[config.mk]
export PLATFORM = asap7
export DESIGN_NAME = if_fetch_stage_flat
export DESIGN_NICKNAME = d
export VERILOG_FILES = /design/src/rtl/if_fetch_stage_if.sv /design/src/rtl/if_fetch_stage.sv /design/src/flat_wrapper.sv
export SDC_FILE = /design/constraint.sdc
export NUM_CORES = 1
export LEC_CHECK = 0
export CAP_MARGIN = 0
export CORE_UTILIZATION = 31
export CORNER = TC
export CTS_CLUSTER_DIAMETER = 5
export DETAILED_ROUTE_END_ITERATION = 8
export DONT_BUFFER_PORTS = 1
export REMOVE_ABC_BUFFERS = 1
export SYNTH_ARGS = -nofsm -noshare
export SYNTH_HDL_FRONTEND = slang
export SYNTH_SLANG_ARGS = --single-unit
export TNS_END_PERCENT = 10
[constraint.sdc]
# times in ps, capacitances in fF
create_clock -name clk -period 690 [get_ports clk]
set_input_delay 138 -clock clk [delete_from_list [all_inputs] [get_ports clk]]
set_output_delay 138 -clock clk [all_outputs]
set_load 2 [all_outputs]
[src/rtl/if_fetch_stage_if.sv]
`default_nettype none
// ============================================================================
// Module   : if_fetch_stage_if
// Purpose  : Pipeline-control, instruction-memory and IF/ID bundle of the fetch stage.
// Revision : 1.0 - initial release
// ============================================================================
interface if_fetch_stage_if;
    logic        if_stall;
    logic        if_flush;
    logic        redirect_valid;
    logic [31:0] redirect_pc;
    logic        imem_req_valid;
    logic        imem_req_ready;
    logic [31:0] imem_req_addr;
    logic        imem_rsp_valid;
    logic [31:0] imem_rsp_data;
    logic        id_valid;
    logic [31:0] id_pc;
    logic [31:0] id_instr;

    // master: the fetch stage itself; slave: controller, memory and IF/ID side
    modport master (
        input  if_stall, if_flush, redirect_valid, redirect_pc,
        input  imem_req_ready, imem_rsp_valid, imem_rsp_data,
        output imem_req_valid, imem_req_addr,
        output id_valid, id_pc, id_instr
    );

    modport slave (
        output if_stall, if_flush, redirect_valid, redirect_pc,
        output imem_req_ready, imem_rsp_valid, imem_rsp_data,
        input  imem_req_valid, imem_req_addr,
        input  id_valid, id_pc, id_instr
    );
endinterface
`default_nettype wire

[src/rtl/if_fetch_stage.sv]
`default_nettype none
// ============================================================================
// Module   : if_fetch_stage
// Purpose  : RV32 fetch stage: PC owner, in-order imem requests, 2-entry queue.
// Revision : 1.0 - initial release
// ============================================================================
module if_fetch_stage #(
    parameter logic [31:0] RESET_PC = 32'h0000_0000
) (
    input  wire logic       clk,
    input  wire logic       rst_n,
    if_fetch_stage_if.master bus
);
    localparam logic [31:0] c_ADDR_INC = 32'd4;

    logic [31:0] r_pc;
    logic        r_run;
    logic [31:0] r_q_pc    [2];
    logic [31:0] r_q_instr [2];
    logic [1:0]  r_q_filled;
    logic        r_alloc_ptr;
    logic        r_fill_ptr;
    logic        r_head_ptr;
    logic [1:0]  r_count;
    logic [1:0]  r_drop_cnt;

    logic        w_kill;
    logic        w_id_valid;
    logic        w_deq;
    logic        w_req_valid;
    logic        w_accept;
    logic [2:0]  w_occ;
    logic [1:0]  w_filled_cnt;
    logic [1:0]  w_unfilled;
    logic [2:0]  w_kill_drop;

    assign w_kill     = bus.if_flush | bus.redirect_valid;
    // filled bits are cleared whenever an entry leaves the queue, so the head bit alone is enough
    assign w_id_valid = r_q_filled[r_head_ptr] & ~w_kill;
    assign w_deq      = w_id_valid & ~bus.if_stall;

    assign w_occ       = {1'b0, r_count} + {1'b0, r_drop_cnt};
    assign w_req_valid = r_run & ((w_occ < 3'd2) | ((w_occ == 3'd2) & w_deq));
    assign w_accept    = w_req_valid & bus.imem_req_ready;

    assign w_filled_cnt = {1'b0, r_q_filled[0]} + {1'b0, r_q_filled[1]};
    assign w_unfilled   = r_count - w_filled_cnt;
    // every allocated-but-unfilled entry and any same-cycle accept becomes a response to discard
    assign w_kill_drop  = {1'b0, r_drop_cnt} + {1'b0, w_unfilled}
                        + {2'b00, w_accept} - {2'b00, bus.imem_rsp_valid};

    assign bus.imem_req_valid = w_req_valid;
    assign bus.imem_req_addr  = r_pc;
    assign bus.id_valid       = w_id_valid;
    assign bus.id_pc          = r_q_pc[r_head_ptr];
    assign bus.id_instr       = r_q_instr[r_head_ptr];

    always_ff @(posedge clk or negedge rst_n) begin
        if (!rst_n) begin
            r_pc         <= RESET_PC;
            r_run        <= 1'b0;
            r_q_pc[0]    <= 32'h0;
            r_q_pc[1]    <= 32'h0;
            r_q_instr[0] <= 32'h0;
            r_q_instr[1] <= 32'h0;
            r_q_filled   <= 2'b00;
            r_alloc_ptr  <= 1'b0;
            r_fill_ptr   <= 1'b0;
            r_head_ptr   <= 1'b0;
            r_count      <= 2'd0;
            r_drop_cnt   <= 2'd0;
        end else begin
            r_run <= 1'b1;
            if (w_kill) begin
                r_pc        <= {bus.redirect_pc[31:2], 2'b00};
                r_q_filled  <= 2'b00;
                r_alloc_ptr <= 1'b0;
                r_fill_ptr  <= 1'b0;
                r_head_ptr  <= 1'b0;
                r_count     <= 2'd0;
                r_drop_cnt  <= w_kill_drop[1:0];
            end else begin
                if (w_deq) begin
                    r_q_filled[r_head_ptr] <= 1'b0;
                    r_head_ptr             <= ~r_head_ptr;
                end
                // when full with a dequeue, the allocation reuses the slot just vacated
                if (w_accept) begin
                    r_q_pc[r_alloc_ptr]     <= r_pc;
                    r_q_filled[r_alloc_ptr] <= 1'b0;
                    r_alloc_ptr             <= ~r_alloc_ptr;
                    r_pc                    <= r_pc + c_ADDR_INC;
                end
                if (bus.imem_rsp_valid) begin
                    if (r_drop_cnt != 2'd0) begin
                        r_drop_cnt <= r_drop_cnt - 2'd1;
                    end else begin
                        r_q_instr[r_fill_ptr]  <= bus.imem_rsp_data;
                        r_q_filled[r_fill_ptr] <= 1'b1;
                        r_fill_ptr             <= ~r_fill_ptr;
                    end
                end
                r_count <= r_count + {1'b0, w_accept} - {1'b0, w_deq};
            end
        end
    end
endmodule
`default_nettype wire

[src/flat_wrapper.sv]
// flat-port wrapper written by rule: the top's interface ports become plain ports
module if_fetch_stage_flat 
#(
    parameter logic [31:0] RESET_PC = 32'h0000_0000
)
  (clk, rst_n, bus_if_stall, bus_if_flush, bus_redirect_valid, bus_redirect_pc, bus_imem_req_ready, bus_imem_rsp_valid, bus_imem_rsp_data, bus_imem_req_valid, bus_imem_req_addr, bus_id_valid, bus_id_pc, bus_id_instr);
  if_fetch_stage_if bus_i ();
  input  wire logic clk;
  input  wire logic rst_n;
  input wire logic [$bits(bus_i.if_stall)-1:0] bus_if_stall;
  input wire logic [$bits(bus_i.if_flush)-1:0] bus_if_flush;
  input wire logic [$bits(bus_i.redirect_valid)-1:0] bus_redirect_valid;
  input wire logic [$bits(bus_i.redirect_pc)-1:0] bus_redirect_pc;
  input wire logic [$bits(bus_i.imem_req_ready)-1:0] bus_imem_req_ready;
  input wire logic [$bits(bus_i.imem_rsp_valid)-1:0] bus_imem_rsp_valid;
  input wire logic [$bits(bus_i.imem_rsp_data)-1:0] bus_imem_rsp_data;
  output wire logic [$bits(bus_i.imem_req_valid)-1:0] bus_imem_req_valid;
  output wire logic [$bits(bus_i.imem_req_addr)-1:0] bus_imem_req_addr;
  output wire logic [$bits(bus_i.id_valid)-1:0] bus_id_valid;
  output wire logic [$bits(bus_i.id_pc)-1:0] bus_id_pc;
  output wire logic [$bits(bus_i.id_instr)-1:0] bus_id_instr;
  assign bus_i.if_stall = bus_if_stall;
  assign bus_i.if_flush = bus_if_flush;
  assign bus_i.redirect_valid = bus_redirect_valid;
  assign bus_i.redirect_pc = bus_redirect_pc;
  assign bus_i.imem_req_ready = bus_imem_req_ready;
  assign bus_i.imem_rsp_valid = bus_imem_rsp_valid;
  assign bus_i.imem_rsp_data = bus_imem_rsp_data;
  assign bus_imem_req_valid = bus_i.imem_req_valid;
  assign bus_imem_req_addr = bus_i.imem_req_addr;
  assign bus_id_valid = bus_i.id_valid;
  assign bus_id_pc = bus_i.id_pc;
  assign bus_id_instr = bus_i.id_instr;
  if_fetch_stage #(.RESET_PC(RESET_PC)) u_core (.clk(clk), .rst_n(rst_n), .bus(bus_i));
endmodule
==> results of run 1 <==
==> placed cells by master, fill, tap and decap left out, types with 2 or more instances in the layout <==
master and count:
AO21x1 90, OR4x1 5, AOI21x1 66, FAx1 2
TIEHIx1 165, DFFASRHQNx1 164, BUFx10 18, AO31x2 4
INVx3 4, AO22x1 3, AOI211x1 2, XNOR2x2 16
BUFx3 10, OR3x1 13, TIELOx1 4, BUFx8 2
INVx6 3, AND4x1 15, AND3x1 10, OR5x1 4
AND5x1 16, INVx1 73, OA211x2 5, NOR2x1 79
AND2x2 93, OR2x2 8, XOR2x2 2, OAI21x1 5
OA21x2 67, AO221x1 9, NAND2x1 73, INVx4 2
==> per-stage QoR <==
stage	total power [mW]	hold slack [ps]	setup slack [ps]	setup TNS, ps
5_1_grt	1.11	17.1	93.6	0
3_5_place_dp	0.823	59.0	44.0	0
3_3_place_gp	0.819	58.6	52.0	0
6_report	1.07	29.8	111	0
4_1_cts	1.07	28.8	113	0
2_1_floorplan	0.778	56.8	-345	-25216
==> registers in the layout, summed over array words and instances (netlist names) <==
register,cells
u_core.r_drop_cnt,2
u_core.r_head_ptr,1
u_core.r_fill_ptr,1
u_core.bus.imem_req_addr,30
u_core.r_alloc_ptr,1
u_core.r_q_filled,2
u_core.r_q_pc,60
u_core.r_run,1
u_core.r_count,2
u_core.r_q_instr,64
==> synthesized netlist by cell type <==
master       instances  area [sq um]
OR5x1                4         0.467
AND3x1              10         0.875
OR3x1               13          1.14
BUFx3                2         0.175
OR2x2                8         0.700
AND2x2              93          8.14
NOR3x1               1         0.160
NOR2x1              79          6.91
FAx1                 2         0.408
OA21x2              67          6.84
TIELOx1              1        0.0437
BUFx2               60          4.37
AOI21x1             66          7.70
XOR2x2               2         0.321
BUFx6f               6         0.875
OAI21x1              5         0.583
AO31x2               4         0.933
OAI22x1              1         0.146
NAND2x1             73          6.39
XNOR2x2             16          2.57
INVx2                1        0.0583
AND4x1              15          1.53
AO221x1              9          1.31
TIEHIx1              1        0.0437
AOI211x1             2         0.350
OR4x1                5         0.510
DFFASRHQNx1        164          62.2
INVx3                1        0.0729
AO21x1              90          7.87
INVx1               73          3.19
AND5x1              16          1.87
AO22x1               3         0.394
AOI221x1             1         0.204
OA211x2              5         0.583
AND3x4               1         0.204
AOI22x1              1         0.146
==> cells by family (layout without fill, tap and decap cells) <==
kind of cell	Yosys count	after routing	synth area share
compound gates	254	254	0.208
xor+xnor	18	18	0.0222
fa+ha+maj	2	2	0.00313
buf+inv	143	119	0.0672
flops	164	164	0.477
other cells	2	169	0.000672
simple gates	318	318	0.222
==> worst max path at each step <==
stage / from / endpoint / slack (ps) / cells past startpoint
after detailed placement: bus_redirect_valid / u_core.r_drop_cnt[1] / 44 / 13
after global placement: bus_redirect_valid / u_core.r_drop_cnt[1] / 52 / 13
after floorplan: u_core.r_head_ptr / u_core.r_drop_cnt[1] / -345 / 13
after CTS: u_core.r_head_ptr / u_core.r_drop_cnt[1] / 113 / 13
final: u_core.r_head_ptr / u_core.r_drop_cnt[1] / 111 / 13
after global routing: u_core.r_head_ptr / u_core.r_drop_cnt[1] / 94 / 13
==> critical path, stage by stage, from the launching register on <==
cell and delay (ps):
DFFASRHQNx1 72, AND2x2 33, AOI211x1 50, AO21x1 36, BUFx3 36, AND3x4 61
INVx3 40, FAx1 35, XNOR2x2 45, AND3x1 22, OAI21x1 23, AND5x1 47
AOI221x1 16, OA211x2 46
==> area by class of cell <==
cell class,count,area (sq um)
Tie cell,169,7.39
Fill cell,1953,271
Sequential cell,164,62.2
Timing Repair Buffer,12,1.46
Clock buffer,21,4.13
Clock inverter,11,1.52
Inverter,75,3.32
Multi-Input combinational cell,592,59.2
Tap cell,150,4.37
==> report_power, final <==
group | internal, mW | switching (mW) | total [mW] | leakage (nW)
clock | 0.132 | 0.118 | 0.251 | 7.46
combinational | 0.178 | 0.178 | 0.357 | 58.3
sequential | 0.384 | 0.0763 | 0.460 | 29.1
==> routing by layer <==
metal | part of all wire | vias to the layer above | global-route usage
M7 | 0 | - | 0
M6 | 0 | 0 | 0
M5 | 0.041 | 0 | 0.0213
M4 | 0.11 | 103 | 0.0390
M3 | 0.47 | 415 | 0.131
M2 | 0.38 | 4693 | 0.151
M1 | - | 3071 | -
==> results.md, run 1 <==
* Critical Path Fanout Max at 25
* P&R area growth vs syn at 10.3%
* Maximum VDD drop at 2150 uV
* Final Setup Violations at 0
* Placeable Area at 414 sq um
* Area after DPL at 138 sq um
* Final Non-Filler Cells at 1,194
* Die outline height at 22.5 microns
* First-pass GRT wire length at 4330 microns
* Synthesized netlist cell count at 901
* Final ANT Viol Nets at 0
* Pin count of the biggest net entering global routing at 165
* Die width at 22.5 microns
* Slew headroom at 0.191
* Initial core utilization at 0.314
* Crit path arrival time at 658 ps
* Initial DRC count at 185
* Final net count at 1,104
* DRC violations left at 0
* Yosys reg bits at 164
* H-tree level count at 4
* Yosys cell types at 36
* Minimum clock period at 579 ps
* Synth Area per Inst at 0.145 sq um
* First-pass DRT Iterations at 4
* Hold Crit Class: in2async
* TritonCTS buffer count at 17
* Fin. Hold Viols at 0
* Die ar. at 506 sq um
* CTS Hold Bufs at 0
* Vias in the first global route at 7,513
* Reg2reg setup slack at 111 ps
* Mapped Area at 130 sq um
* Clk_skew at 6.95 ps
* Routed WL at 2860 microns
* PortBufs at 0
* CP Launch Type: flop
* Slew Viols, Final at 0
* End-of-flow core utilization at 0.346
* Worst r2r path cells at 13
* Outcome: finished clean
* GRT Total Usage at 0.0693
* Reg-to-Reg End: u_core.r_drop_cnt[1]
* Crit Reg-Reg Startpoint: u_core.r_head_ptr
* Final RePlAce weighted congestion at 0.528
* Crit end category: flop
* Sequential share of the synthesized area at 0.477
* WP data required at 769 ps
* Worst setup path class: reg2reg
* M3 wire length at 1340 microns
* Vias at 8,282
* CTS tree: built
* I/O Pins at 169
* Share of layout cells above drive strength 1 at 0.232
* YS warnings at 1
* Power per cell area at 7430 nW/um^2
* Worst-path clk slew at 17 ps
* Wl on M2 at 1080 microns
* Detailed-route wire length per cell at 2.39 microns
* Post-layout instance area at 144 sq um
* RSZ-0062 raised after global routing: false
* Root buffer cell: BUFx4
* Total of max-cap violations at 0
* Rows at 75
* Worst Tran Pin Value at 259 ps
* Via-to-Cell Ratio at 6.94
* Post-CTS Setup Bufs at 0
* Clk buf depth at 2
* Placed Cells at 1,161
* Fmax at 1730 MHz
* CTS Sinks at 164
* Post-DP HPWL at 1940 microns
* Resized Gates After CTS at 0
* Congestion Overflow GR at 0
* # diodes at 0
* Final worst path period share at 0.840
* M4 wire length at 325 microns
* Worst-skew pair later-pin latency at 89 ps
* Leakage at 94.8 nW
Power figures use the tool's default switching activity.
==> run 2: changes to the inputs <==
clock period = 510 ps   (was 690 ps; I/O delays follow)
==> run 2 against run 1 <==
Effect of this change:
- worst setup slack got worse by 91 ps
- first-iteration DRC count up 15%
- die area unchanged
- wire length rose by 2.7%
- global-route usage rose by 0.13 points
- sequential power grew 35%
- non-clock buffer count grew 24
- combinational power rose by 39%
- register-to-register slack got worse by 91 ps
- critical path type unchanged
- critical endpoint unchanged
- largest cell class unchanged
==> results.md, run 2 (synthesized netlist as in run 1, its figures left out) <==
* Hold Crit Class: in2reg
* Final worst path period share at 0.962 (+0.123)
* Final net count at 1,128 (+2.2%)
* Initial DRC count at 212 (+15%)
* Critical Path Fanout Max at 4 (-84%)
* I/O Pins at 169 (unchanged)
* Hold Path Cell Cnt at 1
* H-tree level count at 4 (unchanged)
* CP most frequent cell: XNOR2x2
* P&R area growth vs syn at 11.5%
* Crit path arrival time at 571 ps (-87 ps)
* WP data required at 590 ps (-179 ps)
* Worst r2r path cells at 13 (unchanged)
* First-pass GRT wire length at 4430 microns (+2.1%)
* CTS tree: built
* Rows at 75 (unchanged)
* Final RePlAce weighted congestion at 0.524 (-0.85%)
* Worst-path clk slew at 19 ps (+2 ps)
* Via-to-Cell Ratio at 6.99 (+0.79%)
* Routed WL at 2940 microns (+2.7%)
* Crit Reg-Reg Startpoint: u_core.r_head_ptr
* Resized Gates After CTS at 0 (unchanged)
* CTS Sinks at 164 (unchanged)
* Fin. Hold Viols at 0 (unchanged)
* Post-layout instance area at 145 sq um (+1.2%)
* Total of max-cap violations at 0 (unchanged)
* Leakage at 98.9 nW (+4.2%)
* First-pass DRT Iterations at 4 (unchanged)
* Final Non-Filler Cells at 1,216 (+1.8%)
* RSZ-0062 raised after global routing: false
* Sink of the worst hold path: u_core.r_q_instr[24]
* DRC violations left at 0 (unchanged)
* CP Launch Type: flop
* Post-DP HPWL at 1980 microns (+2.4%)
* Placed Cells at 1,180 (+1.6%)
* Reg-to-Reg End: u_core.r_drop_cnt[1]
* Detailed-route wire length per cell at 2.41 microns (+0.80%)
* Area after DPL at 140 sq um (+1.5%)
* Final ANT Viol Nets at 0 (unchanged)
* Min-delay src: bus_imem_rsp_data[24]
* Critical Path, Cell by Cell: AND2x2, AOI211x1, AO21x1, AND4x1, OR2x2, XNOR2x2, FAx1, XNOR2x2, AND3x1, OR3x1, AND5x1, AOI221x1, OA211x2
* Worst-skew pair later-pin latency at 89 ps (about the same)
* Initial core utilization at 0.314 (unchanged)
* Share of layout cells above drive strength 1 at 0.248 (+0.0159)
* Largest stage delay, worst path at 75 ps (+3 ps)
* Final Setup Violations at 0 (unchanged)
* Minimum clock period at 491 ps (-88.6 ps)
* Commonest non-fill, non-tap cell in the layout: TIEHIx1
* Most flops, register: u_core.r_q_instr
* Vias in the first global route at 7,797 (+3.8%)
* Root buffer cell: BUFx4
* GRT Total Usage at 0.0706 (+0.00127)
* Most frequent cells in the layout: 165 x TIEHIx1, 164 x DFFASRHQNx1, 93 x AND2x2
* Pin count of the biggest net entering global routing at 154 (-6.7%)
* PortBufs at 0 (unchanged)
* Clk buf depth at 2 (unchanged)
* Congestion Overflow GR at 0 (unchanged)
* Reg2reg setup slack at 19 ps (-91 ps)
* TritonCTS buffer count at 17 (unchanged)
* Worst setup path class: reg2reg
* Power per cell area at 9890 nW/um^2 (+33%)
* Worst Tran Pin Value at 197 ps (-62.3 ps)
* Pwr Total at 1.44 mW (+35%)
* Max reg flops at 64 (unchanged)
* Maximum VDD drop at 2590 uV (+20%)
* Slowest cell on crit path: DFFASRHQNx1
* # diodes at 0 (unchanged)
* Die outline height at 22.5 microns (unchanged)
* Fmax at 2040 MHz (+18%)
* WHS at 12.4 ps (-17.5 ps)
* Outcome: finished clean
* Vias at 8,501 (+2.6%)
* Clk_skew at 7.49 ps (+0.534 ps)
* Slew headroom at 0.385 (+0.195)
* Die ar. at 506 sq um (unchanged)
* Crit end category: flop
* Die width at 22.5 microns (unchanged)
* Slew Viols, Final at 0 (unchanged)
* Placeable Area at 414 sq um (unchanged)
-- run 2: cell count changes in the layout (fill, tap and decap cells not counted), sizes merged --
cell,previous run,this run
CKINVDC,2,1
BUF,33,56
-- run 2: worst max path at each step --
stage / start / to / cells past startpoint
floorplan: u_core.r_head_ptr / u_core.r_drop_cnt[1] / 13
global placement: bus_redirect_valid / u_core.r_drop_cnt[1] / 13
detailed placement: bus_redirect_valid / u_core.r_drop_cnt[1] / 13
CTS: u_core.r_head_ptr / u_core.r_drop_cnt[1] / 13
global route: u_core.r_head_ptr / u_core.r_drop_cnt[1] / 13
finish: u_core.r_head_ptr / u_core.r_drop_cnt[1] / 13
-- run 2: report_power, final --
group | internal [mW] | switching [mW] | total, mW
clock network | 0.163 | 0.156 | 0.318
logic | 0.250 | 0.247 | 0.498
registers | 0.519 | 0.101 | 0.621
total | 0.932 | 0.504 | 1.44
-- run 2: stage by stage --
stage,util,TNS [ps],setup WS (ps)
after global routing,0.351,0,1.36
after CTS,0.349,0,12.6
final,0.351,0,19.3
after global placement,0.337,-12.7,-12.7
after floorplan,-,-51308,-525
after detailed placement,0.337,-13.6,-13.6
-- run 2: layout make-up --
type / count / area, sq um
fill: 1994 / 269
tap: 150 / 4.37
tie: 169 / 7.39
sequential: 164 / 62.2
clock buffer: 20 / 3.79
timing repair buffer: 36 / 3.85
inverter: 75 / 3.32
multi-input combinational: 592 / 59.2
clock inverter: 10 / 1.14
-- run 2: layer usage --
| layer | routed length (microns) | global-route usage | vias up |
|---|---|---|---|
| M1 | - | - | 3117 |
| M2 | 1100 | 0.152 | 4800 |
| M3 | 1390 | 0.136 | 481 |
| M4 | 335 | 0.0382 | 103 |
| M5 | 114 | 0.0220 | 0 |
| M6 | 0 | 0 | 0 |
| M7 | 0 | 0 | - |
-- run 2: what timing repair did --
item,4_1_cts,5_1_grt
setup endpoints to repair,0,1
hold endpoints to repair,12,5
hold buffers,2,2
setup buffers,0,1
-- run 2: critical path, delay by kind of cell, from the launching register on --
family | cells | cell delay (ps)
xor+xnor | 2 | 69
flops | 1 | 75
fa+ha+maj | 1 | 25
compound gates | 4 | 117
simple gates | 6 | 195
==> run 3: changes to the inputs <==
ABC_AREA = 1   (was unset)
==> run 3 against run 2 <==
Effect of this change:
- critical endpoint is now u_core.r_q_pc[28]
- combinational power up 6.8%
- global-route usage up 0.17 points
- highest routed layer is now M7
- final cell count down 0.90%
==> results.md, run 3 <==
* Outcome: finished clean
* CP most frequent cell: AOI21x1
* Final Setup Violations at 0 (unchanged)
* First-pass DRT Iterations at 4 (unchanged)
* Hold Crit Class: in2reg
* Fin. Hold Viols at 0 (unchanged)
* Post-synth top area share at 0.479 (+0.00177)
* Slew headroom at 0.443 (+0.0583)
* Placeable Area at 413 sq um (-0.26%)
* Clk buf depth at 2 (unchanged)
* Final worst path period share at 0.887 (-0.0755)
* Congestion Overflow GR at 0 (unchanged)
* Crit path max-delay family: simple AND/OR/NAND/NOR gates
* Synth Area per Inst at 0.144 sq um (-0.15%)
* P&R area growth vs syn at 10.9%
* Share of layout cells above drive strength 1 at 0.183 (-0.0647)
* PortBufs at 0 (unchanged)
* Die outline height at 22.5 microns (-0.17%)
* Critical path buffer and inverter count at 3 (+3)
* Maximum VDD drop at 2260 uV (-13%)
* Die width at 22.5 microns (-0.17%)
* Synth cell count leaders: 164 x DFFASRHQNx1, 154 x NOR2x1, 151 x AO21x1, 76 x AND2x2, 76 x AOI21x1
* FILL cells at 1,975 (-0.95%)
* Commonest non-fill, non-tap cell in the layout: TIEHIx1
* Post-CTS Setup Bufs at 0 (unchanged)
* DRC violations left at 0 (unchanged)
* Total of max-cap violations at 0 (unchanged)
* Largest stage delay, worst path at 84 ps (+9 ps)
* WP data required at 578 ps (-13 ps)
* Critical Path Fanout Max at 26 (+22)
* Final net count at 1,115 (-1.2%)
* Clk_skew at 7.21 ps (-0.277 ps)
* Pwr Total at 1.49 mW (+3.6%)
* Initial DRC count at 149 (-30%)
* Worst Tran Pin Value at 178 ps (-18.7 ps)
* Most flops, register: u_core.r_q_instr
* End-of-flow core utilization at 0.348 (-0.00232)
* Worst setup path class: reg2reg
* Critical Path, Cell by Cell: NOR2x1, INVx1, AOI21x1, AOI21x1, AOI21x1, NAND3x2, INVx3, NAND2x2, NOR2x2, BUFx3, NOR2x1, AO21x1
* Placed Cells at 1,171 (-0.76%)
* Final RePlAce weighted congestion at 0.510 (-2.7%)
* Worst-path clk slew at 17 ps (-2 ps)
* Slew Viols, Final at 0 (unchanged)
* Root buffer cell: BUFx4
* Via-to-Cell Ratio at 6.95 (-0.64%)
* Dominant synthesized flop cell: DFFASRHQNx1
* Initial core utilization at 0.314 (-0.000332)
* WP depth at 12 (-1)
* Mapped Area at 130 sq um (-0.37%)
* Ys async rst share at 1.00 (unchanged)
* Final ANT Viol Nets at 0 (unchanged)
* Fmax at 2210 MHz (+8.5%)
* Crit path arrival time at 520 ps (-51 ps)
* Crit end category: flop
* # diodes at 0 (unchanged)
* Count leader, synth: DFFASRHQNx1
* CTS tree: built
* Minimum clock period at 452 ps (-38.5 ps)
* CP Launch Type: flop
* CTS Sinks at 164 (unchanged)
* TritonCTS buffer count at 17 (unchanged)
* Yosys reg bits at 164 (unchanged)
* Worst r2r path cells at 12 (-1)
* YS warnings at 1 (unchanged)
* Vias in the first global route at 7,625 (-2.2%)
* Post-DP HPWL at 1930 microns (-2.6%)
* Final Non-Filler Cells at 1,205 (-0.90%)
* Sequential share of the synthesized area at 0.479 (+0.00177)
* Yosys cell types at 38 (+5.6%)
* Pin count of the biggest net entering global routing at 110 (-29%)
* Dominant cells by area after synthesis: DFFASRHQNx1 48%, NOR2x1 10%, AO21x1 10%, AOI21x1 6.8%, AND2x2 5.1%
* Max reg flops at 64 (unchanged)
* Detailed-route wire length per cell at 2.46 microns (+1.9%)
* First-pass GRT wire length at 4500 microns (+1.7%)
* Power per cell area at 10,300 nW/um^2 (+4.6%)
* GRT Total Usage at 0.0723 (+0.00172)
* Slowest cell on crit path: DFFASRHQNx1
* Leakage at 91.9 nW (-7.0%)
* Most frequent cells in the layout: 165 x TIEHIx1, 164 x DFFASRHQNx1, 154 x NOR2x1
* RSZ-0062 raised after global routing: false
* Hold Path Cell Cnt at 1 (unchanged)
* Synthesized netlist cell count at 899 (-0.22%)
* H-tree level count at 4 (unchanged)
* Routed WL at 2960 microns (+0.95%)
* I/O Pins at 169 (unchanged)
* Vias at 8,370 (-1.5%)
* CTS Hold Bufs at 2 (unchanged)
* Cell accounting for the most synthesized area: DFFASRHQNx1
* Worst-skew pair later-pin latency at 89 ps (about the same)
* Die ar. at 504 sq um (-0.34%)
* Rows at 75 (unchanged)
run 3: metal layers:
metal  wire length, microns  up-vias  share of wire  GRT usage
M1                        -     3064              -          -
M2                     1160     4718           0.39      0.161
M3                     1340      465           0.45      0.136
M4                      320      119           0.11     0.0355
M5                      138        2          0.047     0.0257
M6                        0        2              0          0
M7                        1        -        0.00034          0
run 3: layout make-up:
cell class	instances	area, sq um	area share
tie	169	7.39	0.0514
sequential	164	62.2	0.432
tap	150	4.37	0.0304
timing repair buffer	16	1.75	0.0122
clock inverter	9	0.802	0.00557
inverter	61	2.81	0.0196
clock buffer	23	4.48	0.0311
multi-input combinational	613	60.2	0.418
run 3: metrics by stage:
step	worst slack, ps	area, sq um	hold slack [ps]	TNS (ps)
finish	57.8	144	16.8	0
detailed placement	58.9	138	58.0	0
CTS	57.2	144	10.8	0
global route	37.2	144	7.66	0
global placement	58.7	138	58.0	0
floorplan	-388	133	55.9	-20771
run 3: path summary, 6_finish.rpt:
check / slack [ps] / end / start
min: 17 / u_core.r_q_instr[38] / bus_imem_rsp_data[6]
max reg2reg: 58 / u_core.r_q_pc[28] / u_core.r_head_ptr
max: 58 / u_core.r_q_pc[28] / u_core.r_head_ptr
min in group asynchronous: 26 / u_core.r_q_pc[46] / rst_n
min reg2reg: 58 / u_core.bus.imem_req_addr[16] / u_core.bus.imem_req_addr[16]
max in group asynchronous: 422 / u_core.r_q_pc[41] / rst_n
run 3: report_power, final:
| group | internal, mW | leakage, nW | switching (mW) | total [mW] |
|---|---|---|---|---|
| Sequential | 0.524 | 30.6 | 0.0901 | 0.614 |
| Clock | 0.188 | 7.55 | 0.155 | 0.343 |
| Combinational | 0.263 | 53.8 | 0.268 | 0.532 |
run 3: cells by family after synthesis:
kind of cell,count (synthesis),share of synthesized area
buf+inv,120,0.0566
flops,164,0.479
simple gates,302,0.213
xor+xnor,14,0.0173
fa+ha+maj,2,0.00315
compound gates,295,0.230
other cells,2,0.000674
